===== config.mk =====
export PLATFORM = asap7
export DESIGN_NAME = morse_char_sequencer
export DESIGN_NICKNAME = d
export VERILOG_FILES = /design/src/rtl/morse_pkg.sv /design/src/rtl/morse_char_fifo.sv /design/src/rtl/morse_char_sequencer.sv
export SDC_FILE = /design/constraint.sdc
export NUM_CORES = 1
export LEC_CHECK = 0
export BUFFER_PORTS_ARGS = -buffer_cell BUFx2_ASAP7_75t_R
export CORE_ASPECT_RATIO = 0.8
export CORE_MARGIN = 2.5
export CORE_UTILIZATION = 55
export CORNER = WC
export CTS_BUF_LIST = BUFx4_ASAP7_75t_R BUFx8_ASAP7_75t_R BUFx16f_ASAP7_75t_R
export DETAILED_ROUTE_END_ITERATION = 6
export PLACE_DENSITY = 0.77
export SYNTH_ARGS = -nofsm -noshare
export SYNTH_HDL_FRONTEND = slang
export SYNTH_HIERARCHICAL = 1
export SYNTH_MINIMUM_KEEP_SIZE = 0
export SYNTH_SLANG_ARGS = --single-unit
export TNS_END_PERCENT = 10

===== constraint.sdc =====
# times in ps, capacitances in fF
create_clock -name clk -period 610 [get_ports clk]
set_input_delay 30.5 -clock clk [delete_from_list [all_inputs] [get_ports clk]]
set_output_delay 30.5 -clock clk [all_outputs]
set_load 5 [all_outputs]

===== src/rtl/morse_pkg.sv =====
// morse_pkg: symbol codes, sequencer FSM states and, with MORSE_ASCII_EN, the ITU decode table.
package morse_pkg;
    localparam logic [1:0] SYM_NONE = 2'b00;
    localparam logic [1:0] SYM_DOT  = 2'b01;
    localparam logic [1:0] SYM_DASH = 2'b10;
    localparam logic [1:0] SYM_GAP  = 2'b11;

    typedef enum logic [1:0] {IDLE, COLLECT, EMIT, DISCARD} state_t;

`ifdef MORSE_ASCII_EN
    // Key is {length, elements}; element i is bit i, 1 = dash.
    function automatic logic [7:0] morse_ascii(input logic [2:0] len, input logic [4:0] bits);
        case ({len, bits})
            {3'd2, 5'b00010}: return 8'h41;
            {3'd4, 5'b00001}: return 8'h42;
            {3'd4, 5'b00101}: return 8'h43;
            {3'd3, 5'b00001}: return 8'h44;
            {3'd1, 5'b00000}: return 8'h45;
            {3'd4, 5'b00100}: return 8'h46;
            {3'd3, 5'b00011}: return 8'h47;
            {3'd4, 5'b00000}: return 8'h48;
            {3'd2, 5'b00000}: return 8'h49;
            {3'd4, 5'b01110}: return 8'h4A;
            {3'd3, 5'b00101}: return 8'h4B;
            {3'd4, 5'b00010}: return 8'h4C;
            {3'd2, 5'b00011}: return 8'h4D;
            {3'd2, 5'b00001}: return 8'h4E;
            {3'd3, 5'b00111}: return 8'h4F;
            {3'd4, 5'b00110}: return 8'h50;
            {3'd4, 5'b01011}: return 8'h51;
            {3'd3, 5'b00010}: return 8'h52;
            {3'd3, 5'b00000}: return 8'h53;
            {3'd1, 5'b00001}: return 8'h54;
            {3'd3, 5'b00100}: return 8'h55;
            {3'd4, 5'b01000}: return 8'h56;
            {3'd3, 5'b00110}: return 8'h57;
            {3'd4, 5'b01001}: return 8'h58;
            {3'd4, 5'b01101}: return 8'h59;
            {3'd4, 5'b00011}: return 8'h5A;
            {3'd5, 5'b11111}: return 8'h30;
            {3'd5, 5'b11110}: return 8'h31;
            {3'd5, 5'b11100}: return 8'h32;
            {3'd5, 5'b11000}: return 8'h33;
            {3'd5, 5'b10000}: return 8'h34;
            {3'd5, 5'b00000}: return 8'h35;
            {3'd5, 5'b00001}: return 8'h36;
            {3'd5, 5'b00011}: return 8'h37;
            {3'd5, 5'b00111}: return 8'h38;
            {3'd5, 5'b01111}: return 8'h39;
            default:          return 8'h3F;
        endcase
    endfunction
`endif
endpackage


===== src/rtl/morse_char_fifo.sv =====
// morse_char_fifo: synchronous FIFO; a push into a full FIFO is accepted when a pop happens in the same cycle.
module morse_char_fifo #(
    parameter int WIDTH = 8,
    parameter int DEPTH = 4
) (
    input  logic             clk,
    input  logic             rst,
    input  logic             push,
    input  logic [WIDTH-1:0] wdata,
    input  logic             ready,
    output logic             valid,
    output logic [WIDTH-1:0] rdata,
    output logic             full
);
    localparam int AW = $clog2(DEPTH);

    logic [WIDTH-1:0] mem [DEPTH];
    logic [AW:0] wr, rd;
    logic pop, wen;

    // Pointers carry one extra wrap bit to tell full from empty.
    assign valid = wr != rd;
    assign full = wr == {~rd[AW], rd[AW-1:0]};
    assign pop = valid && ready;
    assign wen = push && (!full || pop);
    assign rdata = valid ? mem[rd[AW-1:0]] : '0;

    always_ff @(posedge clk or negedge rst) begin
        if (!rst) begin
            wr <= '0;
            rd <= '0;
        end else begin
            if (wen) wr <= wr + 1'b1;
            if (pop) rd <= rd + 1'b1;
        end
    end

    always_ff @(posedge clk)
        if (wen) mem[wr[AW-1:0]] <= wdata;
endmodule


===== src/rtl/morse_char_sequencer.sv =====
// morse_char_sequencer: paces the symbol detector and assembles dot/dash symbols into queued characters.
// Defining MORSE_ASCII_EN adds the ascii_o decode of the head entry.
module morse_char_sequencer
    import morse_pkg::*;
#(
    parameter int CLK_DIV       = 50000,
    parameter int MAX_ELEM      = 5,
    parameter int FIFO_DEPTH    = 4,
    parameter int TIMEOUT_TICKS = 16
) (
    input  logic                clk,
    input  logic                rst,
    input  logic                enable,
    input  logic [1:0]          sym_i,
    output logic                sample_tick_o,
    output logic                char_valid_o,
    input  logic                char_ready_i,
    output logic [2:0]          char_len_o,
    output logic [MAX_ELEM-1:0] char_bits_o,
    output logic                long_err_o,
    output logic                overflow_o
`ifdef MORSE_ASCII_EN
    ,
    output logic [7:0]          ascii_o
`endif
);
    localparam int CW = $clog2(CLK_DIV);
    localparam int TW = $clog2(TIMEOUT_TICKS + 1);
    localparam logic [CW-1:0] DIV_END = CW'(CLK_DIV - 1);
    localparam logic [2:0] MAX_LEN = 3'(MAX_ELEM);
    localparam logic [TW-1:0] TMO = TW'(TIMEOUT_TICKS);

    state_t state, state_d;
    logic [CW-1:0] cnt;
    logic [2:0] len, len_d;
    logic [MAX_ELEM-1:0] bits, bits_d;
    logic [TW-1:0] tmo, tmo_d;
    logic [MAX_ELEM+2:0] head;
    logic tick, is_el, is_dash, push, full;

    assign tick = enable && cnt == DIV_END;
    assign sample_tick_o = tick;
    assign is_el = sym_i == SYM_DOT || sym_i == SYM_DASH;
    assign is_dash = sym_i == SYM_DASH;

    always_ff @(posedge clk or negedge rst)
        if (!rst) cnt <= '0;
        else cnt <= (!enable || tick) ? '0 : cnt + 1'b1;

    always_comb begin
        state_d = state;
        len_d = len;
        bits_d = bits;
        tmo_d = tmo;
        push = 1'b0;
        case (state)
            IDLE: if (tick && is_el) begin
                state_d = COLLECT;
                len_d = 3'd1;
                bits_d = MAX_ELEM'(is_dash);
                tmo_d = '0;
            end
            COLLECT: if (tick) begin
                if (is_el && len < MAX_LEN) begin
                    len_d = len + 3'd1;
                    bits_d = bits | (MAX_ELEM'(is_dash) << len);
                    tmo_d = '0;
                end else if (is_el) begin
                    state_d = DISCARD;
                    tmo_d = '0;
                end else if (sym_i == SYM_GAP) begin
                    state_d = EMIT;
                end else begin
                    tmo_d = tmo + 1'b1;
                    if (tmo_d == TMO) state_d = EMIT;
                end
            end
            EMIT: begin
                push = 1'b1;
                state_d = IDLE;
            end
            DISCARD: if (tick) begin
                if (sym_i == SYM_GAP) begin
                    state_d = IDLE;
                end else if (sym_i == SYM_NONE) begin
                    tmo_d = tmo + 1'b1;
                    if (tmo_d == TMO) state_d = IDLE;
                end
            end
            default: state_d = IDLE;
        endcase
        // Dropping enable abandons whatever character is in flight.
        if (!enable) begin
            state_d = IDLE;
            push = 1'b0;
        end
    end

    always_ff @(posedge clk or negedge rst) begin
        if (!rst) begin
            state <= IDLE;
            len <= '0;
            bits <= '0;
            tmo <= '0;
            long_err_o <= 1'b0;
            overflow_o <= 1'b0;
        end else begin
            state <= state_d;
            len <= len_d;
            bits <= bits_d;
            tmo <= tmo_d;
            long_err_o <= state_d == DISCARD && state != DISCARD;
            if (push && full && !(char_valid_o && char_ready_i)) overflow_o <= 1'b1;
        end
    end

    morse_char_fifo #(.WIDTH(MAX_ELEM + 3), .DEPTH(FIFO_DEPTH)) u_fifo (
        .clk   (clk),
        .rst   (rst),
        .push  (push),
        .wdata ({len, bits}),
        .ready (char_ready_i),
        .valid (char_valid_o),
        .rdata (head),
        .full  (full)
    );

    assign {char_len_o, char_bits_o} = head;

`ifdef MORSE_ASCII_EN
    assign ascii_o = char_valid_o ? morse_ascii(char_len_o, 5'(char_bits_o)) : 8'h00;
`endif
endmodule


==> summary.txt, run 1 <==
Outcome
  • Status: complete, no violations

Clock tree
  • Clk buf depth: 2
  • CTS Buf Count: 9
  • Clock slew at reported path FFs: 35 ps
  • Cells resized by post-CTS repair: 0
  • CTS tree: done
  • CTS Root Cell: BUFx4
  • Skew-Pair Late Insertion Delay: 93 ps
  • Clk sink count: 71
  • Htree depth: 3

STA
  • Final Setup Violations: 0
  • Total negative slack: 0 ps
  • Slew Limit Fails: 0
  • Slew @ Worst Pin: 260 ps
  • RSZ-0062 raised after global routing: no
  • Post-route setup slack: 19.5 ps
  • Fmax: 1690 MHz
  • Final period util: 96.8%
  • Final hold vios: 0
  • Final min period: 590 ps
  • Final hold slack: 5.69 ps
  • Worst Clk Skew: 7.13 ps
  • Slew headroom: 18.8%

Synth
  • #FFs+latches synth: 71
  • Share of flip-flops with an asynchronous set or reset: 54.9%
  • Post-Syn Area: 56.6 um2
  • Ys Warns: 33
  • Main synth FF type: DFFASRHQNx1
  • Sequential cell area fraction in the yosys report: 42.6%
  • Mapped Cells: 423
  • Top cells by area, synth: DFFASRHQNx1 26%, DFFHQNx1 16%, AND3x1 6.6%
  • Top cells by count, synth: 68 x INVx1, 43 x AND3x1, 39 x DFFASRHQNx1, 32 x DFFHQNx1, 26 x NAND2x1
  • Most frequent cell after synthesis: INVx1
  • Top-area cell type share of the netlist area: 26.1%
  • Mean cell area of the mapped netlist: 0.134 um2
  • Post-synth cell types: 36
  • Post-synth top area cell: DFFASRHQNx1

Power and ir drop
  • IR drop worst, VDD: 3.83 mV
  • Cell Pwr Density: 4760 nW/um2
  • Leakage Power: 0.685 uW

Routing
  • Post-Route WL: 998 um
  • Residual DRC: 0
  • Vias per Instance: 7.00
  • DR pass1 iterations: 4
  • Antenna viol nets, final: 0
  • Vias: 3838
  • Initial DRC Count: 67
  • Routed len/inst: 1.82 um

Min path
  • Worst min path class: in2reg

Worst setup path
  • Crit path DAT: 560 ps
  • Maximum fanout along the worst path: 10
  • Critical path class: reg2out
  • Setup crit end kind: output port
  • Critical Path RT: 580 ps
  • CP max stage cell: DFFASRHQNx1
  • CP cell instances: OR4x1 > OR5x1 > OR4x1 > BUFx2 > INVx3 > BUFx2
  • Worst setup SP type: flip-flop
  • Crit path largest cell delay: 111 ps
  • CP top delay family: simple AND/OR/NAND/NOR gates
  • Buf/Inv on CP: 3

Die
  • Die height: 14.1 um
  • DIE AREA: 230 um2
  • Die width: 16.3 um
  • Io pins: 18
  • Core Rows: 32
  • Initial core utilization: 58.0%
  • Core area: 97.5 um2

Cells and area
  • Fin cells: 548
  • Total Nets Final: 485
  • End-of-flow core utilization: 63.4%
  • Share of cells above drive strength 1: 29.3%
  • # diodes: 0
  • Syn-to-layout area delta: 9.25%

Place
  • Post-DP HPWL: 716 um
  • Post-Place Worst Slack: 88.7 ps
  • GPL Wtd Cong: 0.565
  • Port Buffers: 17
  • Placed cells: 526

GRT
  • Grt ovf: 0
  • Vias in the first global route: 3449
  • First-pass GRT wire length: 1630 um
  • GRT Total Usage: 5.43%
  • Largest net degree at the start of global routing: 40

Run
  • Max_cap viols: 0
==> layer usage <==
layer / routed length, um / track usage [%]
M4: 100 / 2.05
M2: 410 / 13.2
M6: 0 / 0
M5: 15 / 1.03
M7: 0 / 0
M3: 471 / 10.2
==> placed cells by master, fill, tap and decap left out, drive strengths merged <==
cell,instances
AND2,8
AND3,43
AND4,3
AND5,1
AO21,34
AO221,1
AO32,1
AOI21,5
AOI211,6
BUF,42
DFFASRHQN,39
DFFHQN,32
INV,74
NAND2,29
NOR2,8
NOR3,1
OA21,25
OA211,17
OAI21,9
OAI22,4
OR2,6
OR3,24
OR4,11
OR5,5
TIEHI,39
XNOR2,12
XOR2,5
==> logic make-up (layout without fill, tap and decap cells) <==
family / Yosys count / count (layout) / share of synthesized area [%]
AO/OA/AOI/OAI: 102 / 102 / 20.0
XOR/XNOR: 17 / 17 / 4.87
buffers and inverters: 92 / 116 / 9.64
flip-flops: 71 / 71 / 42.6
other: 2 / 39 / 0.155
AND/OR/NAND/NOR: 139 / 139 / 22.7
==> registers in the layout (all words and copies together), names as in the netlist <==
signal / count
bits: 5
cnt: 16
len: 3
long_err_o: 1
overflow_o: 1
state: 2
tmo: 5
u_fifo/mem: 32
u_fifo/rd: 3
u_fifo/wr: 3
==> power by group <==
| group | switching (uW) | total, uW | internal [uW] |
|---|---|---|---|
| Combinational | 63.8 | 114 | 50.2 |
| Sequential | 4.51 | 101 | 95.9 |
| Clock | 38.6 | 78.9 | 40.2 |
| Total | 107 | 294 | 186 |
==> through the flow <==
step | area, um2 | power (uW)
floorplan | 58.2 | 203
global placement | 59.5 | 217
detailed placement | 59.5 | 218
CTS | 61.6 | 295
global route | 61.8 | 304
finish | 61.8 | 294
==> final cells by class <==
cell class | count | area [um2]
Inverter | 69 | 3.05
Sequential cell | 71 | 24.1
Tie cell | 39 | 1.71
Fill cell | 508 | 35.7
Clock inverter | 5 | 0.335
Clock buffer | 11 | 1.56
Multi-Input combinational cell | 258 | 26.9
Timing Repair Buffer | 31 | 2.26
Tap cell | 64 | 1.87
==> worst register-to-register path: cells and delay by family (launching register included) <==
family        cells  stage delay (ps)
xor+xnor          1               52
buf+inv           1               47
flops             1              111
simple gates      4              276
==> final timing paths <==
path,startpoint,to,slack [ps],cells after the start
max in group asynchronous,rst,bits[2],539,2
worst max-delay path,cnt[2],sample_tick_o,20,6
worst min register to register,bits[0],bits[0],84,1
worst max register to register,cnt[2],cnt[14],95,6
worst min-delay path,enable,cnt[10],6,3
min in group asynchronous,rst,cnt[5],7,2
==> repair_timing <==
action | 4_1_cts | 5_1_grt
hold buffers | 3 | 0
hold endpoints to repair | 48 | 0
setup buffers | 0 | 3
setup endpoints to repair | 0 | 1
No activity file was read; power rests on OpenSTA's default activity.
==> inputs of run 2 (changes only) <==
--- a/config.mk
+++ b/config.mk
@@ -13,2 +13,3 @@
 export CTS_BUF_LIST = BUFx4_ASAP7_75t_R BUFx8_ASAP7_75t_R BUFx16f_ASAP7_75t_R
+export CTS_CLUSTER_SIZE = 12
 export DETAILED_ROUTE_END_ITERATION = 6
--- a/constraint.sdc
+++ b/constraint.sdc
@@ -4,2 +4,2 @@
 set_output_delay 30.5 -clock clk [all_outputs]
-set_load 5 [all_outputs]
+set_load 0.5 [all_outputs]
==> run 2 against run 1 <==
  * Sequential share of layout area fell by 0.074 points
  * Total power fell by 2.1%
  * Register-to-register slack got worse by 10 ps
  * Highest routed layer unchanged
  * Routed wire length fell by 1.2%
  * Global-route usage fell by 0.079 points
  * Cell count fell by 0.91%
  * Largest power group is now sequential cells
  * Critical path depth did not move
  * Worst setup slack improved by 6.9 ps
  * Worst hold slack improved by 0.11 ps
  * Combinational power fell by 18%
  * Clock power rose by 18%
==> summary.txt, run 2 (synthesized netlist as in run 1, its figures left out) <==
STA
  • Final hold vios: 0
  • Slew headroom: 20.2%
  • Post-route setup slack: 26.4 ps
  • Fmax: 1710 MHz
  • Final min period: 584 ps
  • Final period util: 95.7%
  • Slew @ Worst Pin: 255 ps
  • Slew Limit Fails: 0
  • Final Setup Violations: 0
  • RSZ-0062 raised after global routing: no
  • Total negative slack: 0 ps
  • Worst Clk Skew: 7.89 ps

Worst setup path
  • Setup crit end kind: output port
  • Critical path class: reg2out
  • RR Endpoint: long_err_o
  • Reg2reg setup slack: 85 ps
  • Crit path DAT: 553 ps
  • Worst setup SP type: flip-flop
  • Start of the worst register-to-register path: cnt[0]
  • FF-to-FF path depth: 6
  • Maximum fanout along the worst path: 10
  • Critical Path RT: 580 ps

Power and ir drop
  • Total power: 288 uW
  • Cell Pwr Density: 4650 nW/um2
  • Leakage Power: 0.691 uW
  • IR drop worst, VDD: 3.71 mV

Min path
  • Worst min path class: in2reg
  • Min-delay src: char_ready_i
  • Hold-critical path depth: 4
  • Worst hold endpoint: u_fifo/rd[0]

Cells and area
  • Share of cells above drive strength 1: 28.6%
  • Syn-to-layout area delta: 9.46%
  • Most common cell after layout, fill and taps aside: INVx1
  • Multi-input gate area: 26.9 um2
  • Max reg flops: 32
  • Flip-flop and latch area: 24.1 um2
  • # diodes: 0
  • Most frequent cells in the layout: 68 x INVx1, 43 x AND3x1, 39 x DFFASRHQNx1, 39 x TIEHIx1, 32 x DFFHQNx1
  • Total Nets Final: 480
  • Fill cells: 513

Routing
  • Initial DRC Count: 112
  • DR pass1 iterations: 3
  • Post-Route WL: 986 um
  • Residual DRC: 0
  • Vias per Instance: 6.94
  • Vias: 3769
  • Antenna viol nets, final: 0
  • Routed len/inst: 1.82 um

Die
  • Core Rows: 32
  • Io pins: 18
  • DIE AREA: 230 um2
  • Initial core utilization: 58.0%
  • Core area: 97.5 um2
  • Die height: 14.1 um
  • Die width: 16.3 um

Run
  • Max_cap viols: 0

Place
  • Post-Place Worst Slack: 91.5 ps
  • Post-DP HPWL: 717 um
  • Port Buffers: 17
  • GPL Wtd Cong: 0.561

GRT
  • First-pass GRT wire length: 1620 um
  • Grt ovf: 0
  • Largest net degree at the start of global routing: 40
  • GRT Total Usage: 5.36%
  • Vias in the first global route: 3365

Clock tree
  • CTS tree: done
  • Htree depth: 3
  • Clk sink count: 71
  • Skew-Pair Late Insertion Delay: 92 ps
  • Setup Fix Bufs, Post-CTS: 0
  • Cells resized by post-CTS repair: 0
  • Clock slew at reported path FFs: 35 ps
  • CTS Buf Count: 9
  • Clk buf depth: 2
  • CTS Root Cell: BUFx4
  • # hold bufs at CTS: 3

Outcome
  • Status: complete, no violations
==> run 2: worst max path at each step <==
stage               startpoint            end  slack, ps  depth (start not counted)
floorplan               cnt[0]         tmo[1]         81                          7
global placement        cnt[0]        cnt[14]         98                          6
detailed placement      cnt[0]     long_err_o         92                          6
CTS                     cnt[0]  sample_tick_o         26                          6
global route            cnt[0]  sample_tick_o          5                          6
finish                  cnt[0]  sample_tick_o         26                          6
==> run 2: cell type report <==
| class | count | area share, % |
|---|---|---|
| Tap cell | 64 | 3.01 |
| Clock buffer | 14 | 3.48 |
| Multi-Input combinational cell | 258 | 43.5 |
| Sequential cell | 71 | 38.9 |
| Inverter | 69 | 4.92 |
| Tie cell | 39 | 2.75 |
| Timing Repair Buffer | 26 | 3.18 |
| Clock inverter | 2 | 0.235 |
==> run 2: routing by layer <==
| metal | vias to the layer above | share of wire, % | routed length (um) | track usage (%) |
|---|---|---|---|---|
| M5 | 0 | 1.7 | 17 | 1.05 |
| M7 | - | 0 | 0 | 0 |
| M6 | 0 | 0 | 0 | 0 |
| M2 | 2057 | 43 | 425 | 13.4 |
| M4 | 19 | 9.6 | 95 | 1.85 |
| M3 | 208 | 45 | 447 | 9.76 |
| M1 | 1485 | - | - | - |
==> run 2: metrics by stage <==
step           hold WS, ps  area, um2  util, %  cells
2_1_floorplan         2.25       58.2        -    460
3_3_place_gp          79.2       59.4     60.9    524
3_5_place_dp          80.8       59.4     60.9    524
4_1_cts               4.32       61.9     63.5    543
5_1_grt               3.65       61.9     63.5    543
6_report              5.80       61.9     63.5    543
==> run 2: critical path, stage by stage, from the launching register on <==
cell and delay [ps]:
DFFASRHQNx1 120, OR4x1 71, OR5x1 95, OR4x1 69, BUFx2 60, INVx3 18, BUFx2 28
==> run 2: power breakdown <==
part	total (uW)	internal (uW)	switching, uW
Combinational	93.9	48.4	45.0
Sequential	101	95.9	4.98
Clock	92.8	54.2	38.5
Total	288	198	88.5
==> inputs of run 3 (changes only) <==
CTS_BUF_LIST = BUFx16f_ASAP7_75t_R   (was BUFx4_ASAP7_75t_R BUFx8_ASAP7_75t_R BUFx16f_ASAP7_75t_R)
==> run 3 against run 2 <==
  * Via count up 2.8%
  * Non-clock buffer count down 3
  * Maximum frequency up 5.3%
  * Sequential share of layout area down 0.97 points
  * Critical path type unchanged
  * Largest cell class unchanged
  * Highest routed layer unchanged
==> summary.txt, run 3 (synthesized netlist as in run 1, its figures left out) <==
STA
  • Final Setup Violations: 0
  • Total negative slack: 0 ps
  • Final hold vios: 0
  • RSZ-0062 raised after global routing: no
  • Slew @ Worst Pin: 256 ps
  • Worst Clk Skew: 4.72 ps
  • Slew Limit Fails: 0
  • Final min period: 554 ps
  • Final hold slack: 12.9 ps
  • Final period util: 90.9%
  • Slew headroom: 20.0%
  • Fmax: 1800 MHz

Die
  • DIE AREA: 230 um2
  • Io pins: 18
  • Core Rows: 32
  • Initial core utilization: 58.0%
  • Die height: 14.1 um
  • Core area: 97.5 um2
  • Die width: 16.3 um

Power and ir drop
  • Combinational Power Share: 26.8%
  • IR drop worst, VDD: 5.10 mV
  • Cell Pwr Density: 5520 nW/um2
  • Psw: 98.1 uW
  • Internal power: 252 uW
  • Sequential power share: 29.2%
  • Switching share of total power: 28.0%
  • Clock power frac: 44.0%
  • Leakage Power: 0.733 uW

GRT
  • Grt ovf: 0
  • Largest net degree at the start of global routing: 40
  • GRT Total Usage: 5.47%
  • Vias in the first global route: 3348
  • First-pass GRT wire length: 1660 um

Cells and area
  • Share of cells above drive strength 1: 27.9%
  • Multi-input gate area: 26.9 um2
  • Fill cells: 496
  • Most frequent cells in the layout: 69 x INVx1, 43 x AND3x1, 39 x DFFASRHQNx1, 39 x TIEHIx1, 32 x DFFHQNx1
  • Post-route cell area: 63.5 um2
  • Most common cell after layout, fill and taps aside: INVx1
  • Syn-to-layout area delta: 12.2%
  • Max reg flops: 32
  • # diodes: 0
  • Flip-flop and latch area: 24.1 um2
  • Total Nets Final: 477

Routing
  • Routed len/inst: 1.88 um
  • Antenna viol nets, final: 0
  • M3 WL: 471 um
  • Initial DRC Count: 134
  • Residual DRC: 0
  • M2 Wirelength: 433 um
  • DR pass1 iterations: 2
  • DR WL M4: 96 um
  • Vias: 3873
  • Post-Route WL: 1020 um
  • Vias per Instance: 7.17

Place
  • Placed cell area: 59.4 um2
  • Post-DP HPWL: 717 um
  • Port Buffers: 17
  • GPL Wtd Cong: 0.561

Min path
  • Worst min path class: in2reg

Clock tree
  • Cells resized by post-CTS repair: 0
  • Setup Fix Bufs, Post-CTS: 0
  • Clock slew at reported path FFs: 15 ps
  • CTS Root Cell: BUFx16f
  • Clk buf depth: 2
  • Htree depth: 3
  • # hold bufs at CTS: 0
  • Clk sink count: 71
  • CTS tree: done
  • CTS Buf Count: 9
  • Skew-Pair Late Insertion Delay: 65 ps

Outcome
  • Status: complete, no violations

Worst setup path
  • Crit path DAT: 524 ps
  • Maximum fanout along the worst path: 10
  • Buf/Inv on CP: 3
  • Crit path largest cell delay: 113 ps
  • CP max stage cell: DFFASRHQNx1
  • Critical Path RT: 580 ps
  • Setup crit end kind: output port
  • Worst setup SP type: flip-flop
  • Critical path class: reg2out
  • CP cell instances: OR4x1 > OR5x1 > OR4x1 > BUFx2 > INVx3 > BUFx2
  • CP top delay family: simple AND/OR/NAND/NOR gates

Run
  • Max_cap viols: 0
## run 3: worst min-delay path, cell delays in order
cell and delay (ps):
BUFx2 34, AOI21x1 18, NOR2x1 15
## run 3: through the flow
step | std cells | worst slack, ps | power, uW | utilization [%]
finish | 540 | 55.6 | 351 | 65.1
global route | 540 | 38.3 | 362 | 65.1
CTS | 540 | 57.7 | 352 | 65.1
detailed placement | 524 | 91.5 | 198 | 60.9
global placement | 524 | 97.9 | 197 | 60.9
floorplan | 460 | 80.8 | 184 | -
## run 3: layout make-up
| cell class | count | share of cell area (%) |
|---|---|---|
| clock buffers | 12 | 6.06 |
| clock inverters | 4 | 0.390 |
| inverters | 69 | 4.80 |
| multi-input cells | 258 | 42.4 |
| flip-flops and latches | 71 | 38.0 |
| well taps | 64 | 2.94 |
| tie cells | 39 | 2.69 |
| repair buffers | 23 | 2.76 |
## run 3: final timing paths
path	startpoint	to	slack, ps	depth (start not counted)
worst min register to register	bits[1]	bits[1]	84	1
worst max-delay path	cnt[0]	sample_tick_o	56	6
worst max register to register	cnt[0]	cnt[14]	83	6
worst min-delay path	char_ready_i	u_fifo/rd[0]	13	3
min in group asynchronous	rst	cnt[6]	20	1
max in group asynchronous	rst	state[1]	536	1
## run 3: power groups by stage
stage | clock, uW | sequential (uW) | combinational [uW]
floorplan | 0 | 102 | 81.9
global placement | 0 | 104 | 93.3
detailed placement | 0 | 104 | 94.3
CTS | 155 | 102 | 94.6
global route | 159 | 103 | 99.7
finish | 154 | 102 | 94.0
## run 3: routing by layer
layer	global-route usage [%]	part of all wire [%]	vias to the layer above
M2	13.7	43	2145
M1	-	-	1479
M6	0	0	0
M3	10.2	46	229
M7	0	0	-
M4	1.63	9.5	20
M5	1.06	1.4	0
